## config.mk

```make
export PLATFORM = asap7
export DESIGN_NAME = tone_decoder
export DESIGN_NICKNAME = d
export VERILOG_FILES = /design/src/rtl/tone_decoder.sv
export SDC_FILE = /design/constraint.sdc
export NUM_CORES = 1
export LEC_CHECK = 0
export ABC_AREA = 1
export BUFFER_PORTS_ARGS = -buffer_cell BUFx4_ASAP7_75t_R
export CAP_MARGIN = 20
export CORE_MARGIN = 0.75
export CORE_UTILIZATION = 25
export CORNER = WC
export DETAILED_ROUTE_END_ITERATION = 10
export PLACE_DENSITY_LB_ADDON = 0.08
export SKIP_LAST_GASP = 1
export SLEW_MARGIN = 5
export SYNTH_ARGS = -nofsm -noshare
export SYNTH_HDL_FRONTEND = slang
export SYNTH_SLANG_ARGS = --single-unit
```

## constraint.sdc

```tcl
# times in ps, capacitances in fF
create_clock -name clk -period 750 [get_ports clk]
set_input_delay 0 -clock clk [delete_from_list [all_inputs] [get_ports clk]]
set_output_delay 0 -clock clk [all_outputs]
set_load 0.5 [all_outputs]
```

## src/rtl/tone_decoder.sv

```systemverilog
// Recovers the half-period (in synth ticks) of a 1-bit square wave and flags lock on two matching intervals.
// Latency: registered outputs update on the clk edge that ends the edge-detect cycle (2-FF sync + delay flop ahead of it).
// No backpressure; note_valid is a one-clk pulse. Define TONE_DECODER_NOTE_CLASS_EN to decode hp into a note class.
module tone_decoder #(
    parameter int HP_W      = 7,
    parameter int TICK_LOG2 = 11
) (
    input  logic            clk,
    input  logic            rst_n,
    input  logic            audio,
    output logic [HP_W-1:0] hp,
    output logic            active,
    output logic            note_valid,
    output logic [3:0]      note_idx
);
    localparam int CNT_W = HP_W + TICK_LOG2;
    localparam logic [CNT_W-1:0] CNT_MAX   = '1;
    localparam logic [HP_W-1:0]  HP_MAX    = '1;
    localparam logic [CNT_W:0]   MEAS_BIAS = (CNT_W+1)'((1 << (TICK_LOG2 - 1)) + 1);
    localparam logic [CNT_W:0]   MEAS_LIM  = (CNT_W+1)'(HP_MAX);

    typedef enum logic [1:0] {SILENT, ARMED, CAND, LOCKED} state_t;

    logic             sync1_q, sync2_q, dly_q;
    logic [CNT_W-1:0] per_cnt_q, per_cnt_d;
    state_t           state_q, state_d;
    logic [HP_W-1:0]  cand_q, cand_d;
    logic [HP_W-1:0]  hp_q, hp_d;
    logic             active_q, active_d;
    logic             note_valid_q, note_valid_d;
    logic             edge_det;
    logic [CNT_W:0]   meas_sum, meas_shift;
    logic [HP_W-1:0]  meas;

`ifdef TONE_DECODER_NOTE_CLASS_EN
    logic [3:0] note_idx_q, note_idx_d;

    function automatic logic [3:0] note_class(input logic [HP_W-1:0] h);
        case (h)
            HP_W'(100): return 4'd0;
            HP_W'(84):  return 4'd1;
            HP_W'(74):  return 4'd2;
            HP_W'(70):  return 4'd3;
            HP_W'(62):  return 4'd4;
            HP_W'(55):  return 4'd5;
            HP_W'(47):  return 4'd6;
            HP_W'(42):  return 4'd7;
            HP_W'(37):  return 4'd8;
            HP_W'(35):  return 4'd9;
            HP_W'(31):  return 4'd10;
            HP_W'(28):  return 4'd11;
            default:    return 4'hF;
        endcase
    endfunction
`endif

    // per_cnt is one short of the edge-to-edge distance, hence the +1 inside MEAS_BIAS
    always_comb begin
        edge_det   = sync2_q ^ dly_q;
        meas_sum   = {1'b0, per_cnt_q} + MEAS_BIAS;
        meas_shift = meas_sum >> TICK_LOG2;
        meas       = (meas_shift > MEAS_LIM) ? HP_MAX : meas_shift[HP_W-1:0];
    end

    always_comb begin
        state_d      = state_q;
        cand_d       = cand_q;
        hp_d         = hp_q;
        active_d     = active_q;
        note_valid_d = 1'b0;
`ifdef TONE_DECODER_NOTE_CLASS_EN
        note_idx_d   = note_idx_q;
`endif
        if (edge_det)
            per_cnt_d = '0;
        else if (per_cnt_q == CNT_MAX)
            per_cnt_d = per_cnt_q;
        else
            per_cnt_d = per_cnt_q + 1'b1;

        if (edge_det) begin
            unique case (state_q)
                SILENT: state_d = ARMED;
                ARMED: begin
                    if (meas != '0) begin
                        cand_d  = meas;
                        state_d = CAND;
                    end
                end
                CAND: begin
                    if (meas == '0) begin
                        state_d = ARMED;
                    end else if (meas == cand_q) begin
                        state_d      = LOCKED;
                        hp_d         = cand_q;
                        active_d     = 1'b1;
                        note_valid_d = 1'b1;
`ifdef TONE_DECODER_NOTE_CLASS_EN
                        note_idx_d   = note_class(cand_q);
`endif
                    end else begin
                        cand_d = meas;
                    end
                end
                LOCKED: begin
                    if (meas == '0) begin
                        state_d = ARMED;
                    end else if (meas != hp_q) begin
                        cand_d  = meas;
                        state_d = CAND;
                    end
                end
                default: state_d = SILENT;
            endcase
        end else if (state_q != SILENT && per_cnt_q == CNT_MAX) begin
            // Tone lost: drop lock without announcing anything
            state_d    = SILENT;
            active_d   = 1'b0;
            hp_d       = '0;
`ifdef TONE_DECODER_NOTE_CLASS_EN
            note_idx_d = 4'hF;
`endif
        end
    end

    always_ff @(posedge clk) begin
        if (!rst_n) begin
            sync1_q      <= 1'b0;
            sync2_q      <= 1'b0;
            dly_q        <= 1'b0;
            per_cnt_q    <= '0;
            state_q      <= SILENT;
            cand_q       <= '0;
            hp_q         <= '0;
            active_q     <= 1'b0;
            note_valid_q <= 1'b0;
`ifdef TONE_DECODER_NOTE_CLASS_EN
            note_idx_q   <= 4'hF;
`endif
        end else begin
            sync1_q      <= audio;
            sync2_q      <= sync1_q;
            dly_q        <= sync2_q;
            per_cnt_q    <= per_cnt_d;
            state_q      <= state_d;
            cand_q       <= cand_d;
            hp_q         <= hp_d;
            active_q     <= active_d;
            note_valid_q <= note_valid_d;
`ifdef TONE_DECODER_NOTE_CLASS_EN
            note_idx_q   <= note_idx_d;
`endif
        end
    end

    assign hp         = hp_q;
    assign active     = active_q;
    assign note_valid = note_valid_q;
`ifdef TONE_DECODER_NOTE_CLASS_EN
    assign note_idx   = note_idx_q;
`else
    assign note_idx   = 4'hF;
`endif

endmodule

```

Word level (Yosys, flattened, before mapping)
Index checks and enable logic that the tools add are counted.

Register bits after elaboration: 39. Bits in latches: 0. Memory bits (writable): 0. Memory bits (read-only): 0. Input bits: 3. Output and inout bits: 13. Logic and storage cells: 71. Memories kept: 0.

Add/subtract/negate cells: 2. Multiply operators: 0. Div/mod/pow operators: 0. Magnitude comparators: 1. Equality and inequality tests: 17. Shift operators: 0. Multiplexer cells: 26. Bitwise gates (word level): 4. Reduce and logical (&&, ||, !) cells: 12.

Operator list (number): 7-bit two-way mux (11); 7-bit one-hot mux with 3 select lines (1); 18-bit by 11-bit adder with 19-bit output, second input constant (1); 18-bit by 1-bit adder with 18-bit output, second input constant (1); 18-bit == test, second input constant (1); 2-bit two-way mux (7); 2-bit inequality test, second input constant (6); 8-bit by 7-bit > comparator with 1-bit output, second input constant (1); 4-bit inequality test, second input constant (2); 2-bit one-hot mux with 4 select lines (1); 4-bit AND reduction (2); 7-bit == test (1); 7-bit logical NOT (1); 7-bit inequality test (1); 7-bit AND reduction (1); 7-bit nonzero test (1); 1-bit two-way mux (6); 2-bit == test, second input constant (2); 2-bit by 1-bit inequality test with 1-bit output, second input constant (2); 2-bit nonzero test (2); 4-bit OR reduction (1); 3-bit inequality test, second input constant (1); 1-bit NOT (3); 3-bit nonzero test (1); 5 further kinds (5).

Longest topological paths before layout
Gate-level depths: netlist (run 1).

Word-level depth: 8. Depth in mapped cells: 17. Mapped depth without buffers: 15.

Least setup slack after synthesis (run 1)
OpenSTA, ideal clock, no wires.

Path kind: reg-to-reg. Start: register per_cnt_q[11]. End: register cand_q[0]. Library setup time: 29.9 ps. Arrival: 568.4 ps. Data required time: 720.1 ps. Setup slack: 151.7 ps. Cell stages (with the launch flop): 15. Buffers on the path: 0. Period minus slack after synthesis: 598.3 ps. Path through: DFFHQNx1 INVx2 NAND2x1 NOR2x1 NAND2x1 OAI21x1 NAND2x2 OAI21x1 XOR2x2 NOR2x2 NAND2x2 NOR2x2 OAI21x1 NAND3x1 AOI21x1.

Cells in the longest elaborated chain, start to end: 6. Elaborated cells between the ends (all ways): 19. Classes of those cells: 1 x add/sub; 1 x order compare; 7 x eq/ne; 7 x mux; 3 x reduce/logical.

RTL lines: from (decl) (line 25) `logic [CNT_W-1:0] per_cnt_q, per_cnt_d;`; from (signal assigned) (line 144) `per_cnt_q <= per_cnt_d;`; 18-bit by 11-bit adder with 19-bit output * (line 60) `meas_sum = {1'b0, per_cnt_q} + MEAS_BIAS;`; 8-bit by 7-bit > comparator with 1-bit output (line 62) `meas = (meas_shift > MEAS_LIM) ? HP_MAX : meas_shift[HP_W-1:0];`; 7-bit two-way mux * (line 62); 7-bit inequality test, or another cell as far along (line 108) `end else if (meas != hp_q) begin`; 2-bit inequality test (no line), or another cell as far along; 7-bit AND reduction (no line) / 7-bit one-hot mux with 3 select lines (equally long branches); to (signal assigned) (line 146) `cand_q <= cand_d;`; to (decl) (line 27) `logic [HP_W-1:0] cand_q, cand_d;`.

Mark *: on every way between the ends. The rest lies on a longest branch, timed or not. The select of a mux whose other input is x is not followed. A chain may end at the register's enable or synchronous reset.

Worst setup path in the final report (run 1)
Start: register per_cnt_q[13]. End: register hp_q[1], in the netlist hp[1].

Cells in the longest elaborated chain, start to end: 6. Elaborated cells between the ends (all ways): 11. Classes of those cells: 1 x add/sub; 1 x order compare; 4 x eq/ne; 1 x mux; 4 x reduce/logical.

RTL lines: 18-bit by 11-bit adder with 19-bit output (line 60); 8-bit by 7-bit > comparator with 1-bit output (line 62); 7-bit two-way mux (line 62); 7-bit == test / 7-bit logical NOT (equally long branches) (line 93, 91); 2-bit by 1-bit inequality test with 1-bit output (no line) / 2-bit inequality test (equally long branches); 4-bit AND reduction (no line) *; to (signal assigned) (line 147) `hp_q <= hp_d;`; to (decl) (line 28) `logic [HP_W-1:0] hp_q, hp_d;`.

Mark *: on every way between the ends. The rest lies on a longest branch, timed or not.

==> metrics, run 1 <==
FFs w/ async S/R, synth=0%; DR iter-0 viols=25; most frequent cells in the layout=55 x INVx1, 52 x NAND2x1, 40 x NOR2x1, 39 x DFFHQNx1, 38 x AOI21x1; Detailed Place HPWL=699 um; clock-pin transition on the worst setup and hold timing paths=39 ps; clk sinks=39; distinct cell type count after synthesis=28; Worst setup EP type=register; fin worst setup slack=~60 ps; Max FO, Critical Path=8; via count=2753; CP Launch Type=register; diode count=0; clk buf depth=2; leakage power=between 600 and 700 nW; WP data required=~810 ps; total negative slack=0 ps; Skew-Pair Late Insertion Delay=approximately 84 ps; CP endpoint=hp[1]$_SDFFE_PN0P_; Avg WL per Cell=1.78 um; Tcrit/Tclk final=around nine tenths; Pre-antenna DRT Iters=3; critical path's top delay family=simple AND/OR/NAND/NOR gates; most common cell after layout, fill and taps aside=INVx1; Synth Register Bits=39; Buffers & Inverters on Critical Path=1; row cnt=48; placed instance area=about 47 um2; Period minus WS final=between 600 and 700 ps; crit path cell chain=NOR2x2, INVx2, NOR2x1, NAND2x1, OAI21x1, NAND2x2, OAI21x1, XOR2x2, NAND2x1, NOR2x1, NAND2x2, AO21x1, NAND2x1, AOI21x1; total CTS buffers=5; Finished Cell Area=between 40 and 50 um2; Nets=just under 400; Primary FF master, synth=DFFHQNx1; Final Setup Violations=0; largest net degree at the start of global routing=22; setup slack at placement=61.9 ps; Rel. slew slack=between 30 and 40%; Ys Warns=1; Worst R2R Setup Slack=61 ps; CTS tree=built; Die Y=~15 um; ratio of cells with drive above 1 in the final layout=23.8%; FF-to-FF End=hp[1]$_SDFFE_PN0P_; RSZ-0062 raised after global routing=false; core area=171 um2; Die ar.=about 220 um2; sequential-to-total area share from yosys stat=between 20% and 30%; critical path depth in cells=14; Hold Crit Class=in -> reg; Area growth, synth to finish=11.1%; Least-Margin Pin Slew=197 ps; Ports=16; Post-Syn Area=about 44 um2; vias in the first global route=2623; total track usage=5.24%; Fmax=about 1500 MHz; CTS root buf=BUFx4; final WL=between 800 and 900 um; maximum VDD drop=slightly below 900 uV; r2r worst-path depth=14; clock skew=5.95 ps; CP arrival=around 750 ps; Max Cap Viol=0; Hold Fails Final Rpt=0; r2r startpoint=per_cnt_q[13]$_SDFFE_PP0N_; Slew Viols, Final=0; pwr/cell area=about 2200 nW/um2; first-pass GRT wire length=approximately 1.4 mm; Port Buffers=11; syn avg cell area=about 0.12 um2; DRC viols=0; ANT nets after route=0; Syn Inst Count=roughly 370; Remaining Overflow, GRT=0; Min-Delay Startpoint=rst_n; crit path max-delay cell type=DFFHQNx1; crit path launch=per_cnt_q[13]$_SDFFE_PP0N_; htree depth=2; Die Span X=14.7 um; cell mode on critical path=NAND2x1; CP max stage delay=132 ps; critical path class=reg -> reg; Initial Util=between 20% and 30%; RD Place Congestion=roughly 0.52; via/cell ratio=between 5 and 6; status=complete, no violations
worst register-to-register path, delay by kind of cell, from the launching register on:
family	cells	stage delay, ps
buf+inv	1	20
simple gates	8	255
xor+xnor	1	58
compound gates	4	200
flops	1	132
layout make-up:
type	count	area (um2)
inverter	61	2.76
clock buffer	8	1.59
timing repair buffer	17	1.56
sequential	39	11.4
multi-input combinational	257	28.5
fill	826	123
tap	96	2.80
tie	4	0.175
worst min-delay path by stage:
stage                                  endpoint  cells after the start
after floorplan           note_valid$_SDFF_PP0_                      1
after global routing         sync1_q$_SDFF_PN0_                      4
after global placement       sync1_q$_SDFF_PN0_                      2
final                        sync1_q$_SDFF_PN0_                      4
after CTS                    sync1_q$_SDFF_PN0_                      4
after detailed placement     sync1_q$_SDFF_PN0_                      2
registers in the layout (all words and copies together), names as in the netlist:
| register | count |
|---|---|
| hp | 7 |
| note_valid | 1 |
| cand_q | 7 |
| dly_q | 1 |
| active | 1 |
| sync1_q | 1 |
| sync2_q | 1 |
| per_cnt_q | 18 |
| state_q | 2 |
metrics by stage:
stage | utilization [%] | total power, W | std cells | hold slack [ps]
after floorplan | - | 0.0000563 | 375 | 6.95
after detailed placement | 27.3 | 0.0000569 | 469 | 48.5
after CTS | 28.4 | 0.000110 | 482 | 7.71
after global placement | 27.3 | 0.0000569 | 469 | 48.7
final | 28.4 | 0.000108 | 482 | 10.7
after global routing | 28.4 | 0.000112 | 482 | 3.43
what timing repair did:
action	CTS	global route
gates resized for setup	0	0
endpoints found under the hold margin	3	0
hold buffers	5	0
setup buffers	0	0
endpoints found under the setup margin	0	0
cells by family (layout without fill, tap and decap cells):
logic type / count (synthesis) / in the layout / share of synthesized area (%)
buffers and inverters: 75 / 86 / 9.02
AND/OR/NAND/NOR: 155 / 155 / 36.6
other: 1 / 4 / 0.0998
XOR/XNOR: 19 / 19 / 6.95
AO/OA/AOI/OAI: 83 / 83 / 21.4
flip-flops: 39 / 39 / 25.9
layer usage:
metal  part of all wire [%]  track usage [%]  wire [um]
M7                        0                0          0
M3                       50             10.8        434
M4                      2.8             1.30         24
M2                       44             11.8        382
M5                      2.2             1.46         19
M6                        0                0          0
Yosys cell counts (8+ instances only):
master    number  area, um2
NAND3x1       15       2.41
AND3x1        10      0.875
AND2x2        13       1.14
NAND2x1       52       4.55
AOI21x1       38       4.43
NAND2x2        8       1.17
NOR2x2         8       1.17
AO21x1         8      0.700
DFFHQNx1      39       11.4
OAI21x1       25       2.92
NOR2x1        40       3.50
INVx1         56       2.45
XOR2x2        18       2.89
BUFx2         11      0.802
power breakdown:
group	internal [W]	switching, W
registers	0.0000487	0.000000558
logic	0.00000196	0.00000322
clock network	0.0000347	0.0000183
total	0.0000853	0.0000221
(Power assumes the default switching activity.)
==> run 2, diff against run 1 <==
--- a/config.mk
+++ b/config.mk
@@ -6,12 +6,12 @@
 export NUM_CORES = 1
 export LEC_CHECK = 0
 export ABC_AREA = 1
-export BUFFER_PORTS_ARGS = -buffer_cell BUFx4_ASAP7_75t_R
 export CAP_MARGIN = 20
 export CORE_MARGIN = 0.75
-export CORE_UTILIZATION = 25
+export CORE_UTILIZATION = 50
 export CORNER = WC
 export DETAILED_ROUTE_END_ITERATION = 10
+export DONT_BUFFER_PORTS = 1
 export PLACE_DENSITY_LB_ADDON = 0.08
 export SKIP_LAST_GASP = 1
 export SLEW_MARGIN = 5
==> run 2 against run 1 <==
Effect of this change: sequential cell count unchanged; worst setup slack gained 0.14 ps; non-clock buffer count is 8 lower; largest power group is now registers; largest cell class unchanged; highest routed layer unchanged; via count up 0.25%; clock skew up 3.8 ps; wire length decreased by 14%; critical path type unchanged; critical path depth stayed put.
==> metrics, run 2 (synthesis results as in run 1) <==
clock skew=9.74 ps (+3.79 ps); post-CTS sizing=0 (unchanged); Skew-Pair Late Insertion Delay=83 ps (-2 ps); Nets=380 (-2.1%); Period minus WS final=689 ps (-0.139 ps); CP Launch Type=register; Biggest register=per_cnt_q; Tcrit/Tclk final=91.9% (about the same); via count=2760 (+0.25%); maximum VDD drop=721 uV (-18%); final hold slack=20.4 ps (+9.71 ps); most common cell after layout, fill and taps aside=INVx1; status=complete, no violations; ANT nets after route=0 (unchanged); diode count=0 (unchanged); Min-Delay Startpoint=audio; Remaining Overflow, GRT=0 (unchanged); Fmax=1450 MHz (about the same); RSZ-0062 raised after global routing=false; Worst R2R Setup Slack=61 ps (about the same); row cnt=34 (-29%); Ports=16 (unchanged); first-pass GRT wire length=1.23 mm (-11%); DRC viols=0 (unchanged); Hold Path End=sync1_q$_SDFF_PN0_; pwr/cell area=1810 nW/um2 (-18%); placed instance area=44.7 um2 (-4.3%); Routed M2 length=357 um (-6.5%); Initial Util=51.1% (+26 points); final core occ=53.8% (+25 points); WP data required=807 ps (-2 ps); CP arrival=746 ps (-2 ps); Finished Cell Area=46.2 um2 (-5.2%); FF-to-FF End=hp[2]$_SDFFE_PN0P_; via/cell ratio=6.19 (+8.3%); r2r startpoint=per_cnt_q[13]$_SDFFE_PP0N_; Largest register FFs=18 (unchanged); r2r worst-path depth=14 (unchanged); Die Y=10.9 um (-26%); Least-Margin Pin Slew=199 ps (+2.20 ps); DR iter-0 viols=41 (+64%); clock-pin transition on the worst setup and hold timing paths=61 ps (+21 ps); total track usage=7.94% (+2.7 points); final WL=740 um (-14%); vias in the first global route=2573 (-1.9%); total CTS buffers=5 (unchanged); Rel. slew slack=37.7% (-0.69 points); Die ar.=118 um2 (-46%); largest net degree at the start of global routing=22 (unchanged); DR WL M4=37 um (+54%); htree depth=2 (unchanged); Detailed Place HPWL=579 um (-17%); Worst setup EP type=register; Pre-antenna DRT Iters=2 (-1); Logic pwr share=6.7% (+1.4 points); hold path depth=5 (+1); Max FO, Critical Path=8 (unchanged); core area=85.8 um2 (-50%); Hold Crit Class=in -> reg; clk buf depth=2 (unchanged); P_int=0.0000627 W (-27%); Max Cap Viol=0 (unchanged); Final Setup Violations=0 (unchanged); CTS tree=built; most frequent cells in the layout=55 x INVx1, 52 x NAND2x1, 40 x NOR2x1, 39 x DFFHQNx1, 38 x AOI21x1; Slew Viols, Final=0 (unchanged); RD Place Congestion=0.551 (+6.4%); CTS root buf=BUFx2; clk sinks=39 (unchanged); clock power share=34.5% (-15 points); Avg WL per Cell=1.66 um (-7.0%); critical path class=reg -> reg; Seq pwr share=58.9% (+13 points); total negative slack=0 ps (unchanged); Die Span X=10.9 um (-26%); ratio of cells with drive above 1 in the final layout=22.2% (-1.6 points); Hold Fails Final Rpt=0 (unchanged); P_sw=0.0000205 W (-7.4%); switching fraction of total power=24.5% (+4.0 points); M3 WL=333 um (-23%); leakage power=570 nW (-9.2%); Port Buffers=0 (-11); Area growth, synth to finish=5.32%
-- run 2: cell count changes in the layout (fill, tap and decap cells not counted) --
cell    change
BUFx4      -16
BUFx2       +8
BUFx4f      +1
BUFx24      -2
INVx3       +1
-- run 2: power groups by stage --
| stage | Combinational, W | Clock (W) | Sequential [W] |
|---|---|---|---|
| 2_1_floorplan | 0.00000498 | 0 | 0.0000513 |
| 3_3_place_gp | 0.00000500 | 0 | 0.0000514 |
| 3_5_place_dp | 0.00000501 | 0 | 0.0000514 |
| 4_1_cts | 0.00000555 | 0.0000294 | 0.0000493 |
| 5_1_grt | 0.00000589 | 0.0000306 | 0.0000494 |
| 6_report | 0.00000559 | 0.0000288 | 0.0000493 |
-- run 2: worst max path at each step --
stage | slack, ps | endpoint | start | cells after the start
after floorplan | 152 | cand_q[0]$_SDFFE_PN0P_ | per_cnt_q[11]$_SDFFE_PP0N_ | 14
after global placement | 78 | hp[0]$_SDFFE_PN0P_ | per_cnt_q[13]$_SDFFE_PP0N_ | 14
after detailed placement | 72 | hp[2]$_SDFFE_PN0P_ | per_cnt_q[13]$_SDFFE_PP0N_ | 14
after CTS | 58 | hp[3]$_SDFFE_PN0P_ | per_cnt_q[13]$_SDFFE_PP0N_ | 14
after global routing | 24 | hp[2]$_SDFFE_PN0P_ | per_cnt_q[13]$_SDFFE_PP0N_ | 14
final | 61 | hp[2]$_SDFFE_PN0P_ | per_cnt_q[13]$_SDFFE_PP0N_ | 14
-- run 2: metrics by stage --
stage / worst slack (ps) / total power [W] / std cells
after floorplan: 152 / 0.0000563 / 375
after detailed placement: 72.3 / 0.0000564 / 429
after global placement: 77.5 / 0.0000564 / 429
final: 61.0 / 0.0000837 / 446
after global routing: 24.2 / 0.0000858 / 446
after CTS: 58.4 / 0.0000843 / 445
-- run 2: timing repair --
item | CTS | global route
hold buffers | 8 | 1
setup buffers | 0 | 0
endpoints found under the hold margin | 21 | 1
-- run 2: cell type report --
type                    count  area [um2]
clock inverters             1      0.0729
multi-input cells         257        28.5
inverters                  61        2.76
well taps                  68        1.98
tie cells                   4       0.175
fillers                   463        39.6
clock buffers               7       0.685
repair buffers              9       0.656
flip-flops and latches     39        11.4
-- run 2: critical path, cell delays in order (launching register included) --
cell      delay [ps]
DFFHQNx1         137
NOR2x2            53
INVx2             19
NOR2x1            19
NAND2x1           21
OAI21x1           36
NAND2x2           47
OAI21x1           50
XOR2x2            57
NAND2x1           22
NOR2x1            24
NAND2x2           32
AO21x1            87
NAND2x1           30
AOI21x1           22
-- run 2: metal layers --
metal / GRT usage (%) / share of wire [%]
M2: 20.4 / 48
M3: 14.8 / 45
M4: 1.81 / 5.0
M5: 1.57 / 1.5
M6: 0 / 0
M7: 0 / 0
==> run 3, diff against run 2 <==
==> constraint.sdc (replaced) <==
# times in ps, capacitances in fF
create_clock -name clk -period 750 [get_ports clk]
set_input_delay 112.5 -clock clk [delete_from_list [all_inputs] [get_ports clk]]
set_output_delay 112.5 -clock clk [all_outputs]
set_load 0.5 [all_outputs]
==> run 3 against run 2 <==
Effect of this change: sequential power about the same; wire length down 0.27%; worst hold slack better by 4.9 ps; count of clock-buffer cells in the layout unchanged; cell area down 1.4%; clock skew about the same; combinational power down 10%; sequential share of layout area up 0.36 points; sequential cell count unchanged; critical path depth unchanged; largest cell class unchanged; largest power group unchanged.
==> metrics, run 3 (synthesis results as in run 1) <==
global route hottest layer=M2; Nets=371 (-2.4%); M3 Resource Use GR=14.6% (-0.23 points); Finished Layout Cells=437 (-2.0%); RD Place Congestion=0.551 (unchanged); DRC viols=0 (unchanged); Period minus WS final=688 ps (-0.742 ps); Port Buffers=0 (unchanged); pwr/cell area=1830 nW/um2 (+0.76%); leakage power=559 nW (-1.8%); Die Y=10.9 um (unchanged); DR iter-0 viols=42 (+2.4%); Max Cap Viol=0 (unchanged); Least-Margin Pin Slew=201 ps (+1.38 ps); crit path max-delay cell type=DFFHQNx1; Remaining Overflow, GRT=0 (unchanged); Hold Fails Final Rpt=0 (unchanged); CTS root buf=BUFx2; Pre-antenna DRT Iters=2 (unchanged); Setup Buffers After CTS=0 (unchanged); maximum VDD drop=720 uV (-0.12%); total track usage=7.90% (-0.041 points); Detailed Place HPWL=579 um (unchanged); core area=85.8 um2 (unchanged); Biggest register=per_cnt_q; Placed Instances=429 (unchanged); crit path launch=per_cnt_q[13]$_SDFFE_PP0N_; Die Span X=10.9 um (unchanged); final WL=738 um (-0.27%); r2r startpoint=per_cnt_q[13]$_SDFFE_PP0N_; Avg WL per Cell=1.69 um (+1.8%); Final Setup Violations=0 (unchanged); total CTS buffers=5 (unchanged); Largest register FFs=18 (unchanged); clk buf depth=2 (unchanged); Hold Crit Class=in -> reg; CP max stage delay=137 ps (about the same); htree depth=2 (unchanged); CTS tree=built; total power=0.0000832 W (-0.67%); Die ar.=118 um2 (unchanged); Rel. slew slack=37.3% (-0.43 points); diode count=0 (unchanged); GR M2 Demand/Resource=20.4% (+0.030 points); Worst R2R Setup Slack=62 ps (about the same); clock skew=9.69 ps (-0.0494 ps); Tcrit/Tclk final=91.8% (-0.099 points); most common cell after layout, fill and taps aside=INVx1; RSZ-0062 raised after global routing=false; most frequent cells in the layout=55 x INVx1, 52 x NAND2x1, 40 x NOR2x1, 39 x DFFHQNx1, 38 x AOI21x1; setup slack at placement=72.3 ps (unchanged); critical path class=reg -> reg; via/cell ratio=6.31 (+1.9%); cell mode on critical path=NAND2x1; Max FO, Critical Path=8 (unchanged); Buffers & Inverters on Critical Path=1 (unchanged); total negative slack=0 ps (unchanged); via count=2756 (-0.14%); post-CTS sizing=0 (unchanged); critical path depth in cells=14 (unchanged); # hold bufs at CTS=0 (-8); CP arrival=745 ps (about the same); vias in the first global route=2527 (-1.8%); ratio of cells with drive above 1 in the final layout=20.3% (-1.9 points); WP data required=807 ps (about the same); CP Launch Type=register; first-pass GRT wire length=1.22 mm (-0.82%); fin worst setup slack=61.7 ps (+0.742 ps); Initial Util=51.1% (unchanged); status=complete, no violations; r2r worst-path depth=14 (unchanged); critical path's top delay family=simple AND/OR/NAND/NOR gates; M4 Usage GRT=1.84% (+0.033 points); ANT nets after route=0 (unchanged); Skew-Pair Late Insertion Delay=83 ps (about the same); Area growth, synth to finish=3.83%; Fmax=1450 MHz (+0.11%); CP endpoint=hp[2]$_SDFFE_PN0P_; clock-pin transition on the worst setup and hold timing paths=61 ps (about the same); crit path cell chain=NOR2x2, INVx2, NOR2x1, NAND2x1, OAI21x1, NAND2x2, OAI21x1, XOR2x2, NAND2x1, NOR2x1, NAND2x2, AO21x1, NAND2x1, AOI21x1; FF-to-FF End=hp[2]$_SDFFE_PN0P_; row cnt=34 (unchanged); Ports=16 (unchanged); Slew Viols, Final=0 (unchanged); largest net degree at the start of global routing=22 (unchanged); Worst setup EP type=register; clk sinks=39 (unchanged)
-- run 3: cell types whose count changed in the layout (fill, tap and decap cells not counted), sizes merged --
cell | previous run | this run
BUF | 16 | 7
-- run 3: how the worst min path moves through the flow --
stage                            start                    end  slack, ps  depth (start not counted)
floorplan           sync1_q$_SDFF_PN0_     sync2_q$_SDFF_PN0_         72                          1
global placement    sync1_q$_SDFF_PN0_     sync2_q$_SDFF_PN0_         75                          1
detailed placement  sync1_q$_SDFF_PN0_     sync2_q$_SDFF_PN0_         72                          1
CTS                              rst_n  note_valid$_SDFF_PP0_         24                          1
global route                     rst_n  note_valid$_SDFF_PP0_         19                          1
finish                           rst_n  note_valid$_SDFF_PP0_         25                          1
-- run 3: worst reg2reg max path: cells and delay by family, from the launching register on --
kind                      cells  stage delay [ps]
and+or+nand+nor               8              253
AOI/OAI and AO/OA             4              196
DFF                           1              137
xor gates and xnor gates      1               58
buffers and inverters         1               19
-- run 3: per-layer routing --
layer | vias up | wire (um)
M7 | - | 0
M6 | 0 | 0
M5 | 0 | 11
M4 | 11 | 45
M3 | 92 | 327
M2 | 1505 | 353
M1 | 1148 | -
-- run 3: where the power goes --
group,switching [W],internal [W],total [W]
combinational,0.00000304,0.00000152,0.00000502
sequential,0.000000534,0.0000486,0.0000493
clock,0.0000168,0.0000121,0.0000289
total,0.0000203,0.0000623,0.0000832
-- run 3: area by class of cell --
type                       instances  area [um2]
clock buffer                       7       0.685
clock inverter                     1      0.0729
fill                             458        40.3
inverter                          61        2.76
multi-input combinational        257        28.5
sequential                        39        11.4
tap                               68        1.98
tie                                4       0.175
-- run 3: stage by stage --
step	util, %	hold WS [ps]	area [um2]
after floorplan	-	71.7	44.0
after global placement	52.2	74.5	44.7
after detailed placement	52.2	72.5	44.7
after CTS	53.1	23.7	45.5
after global routing	53.1	19.5	45.5
final	53.1	25.3	45.5
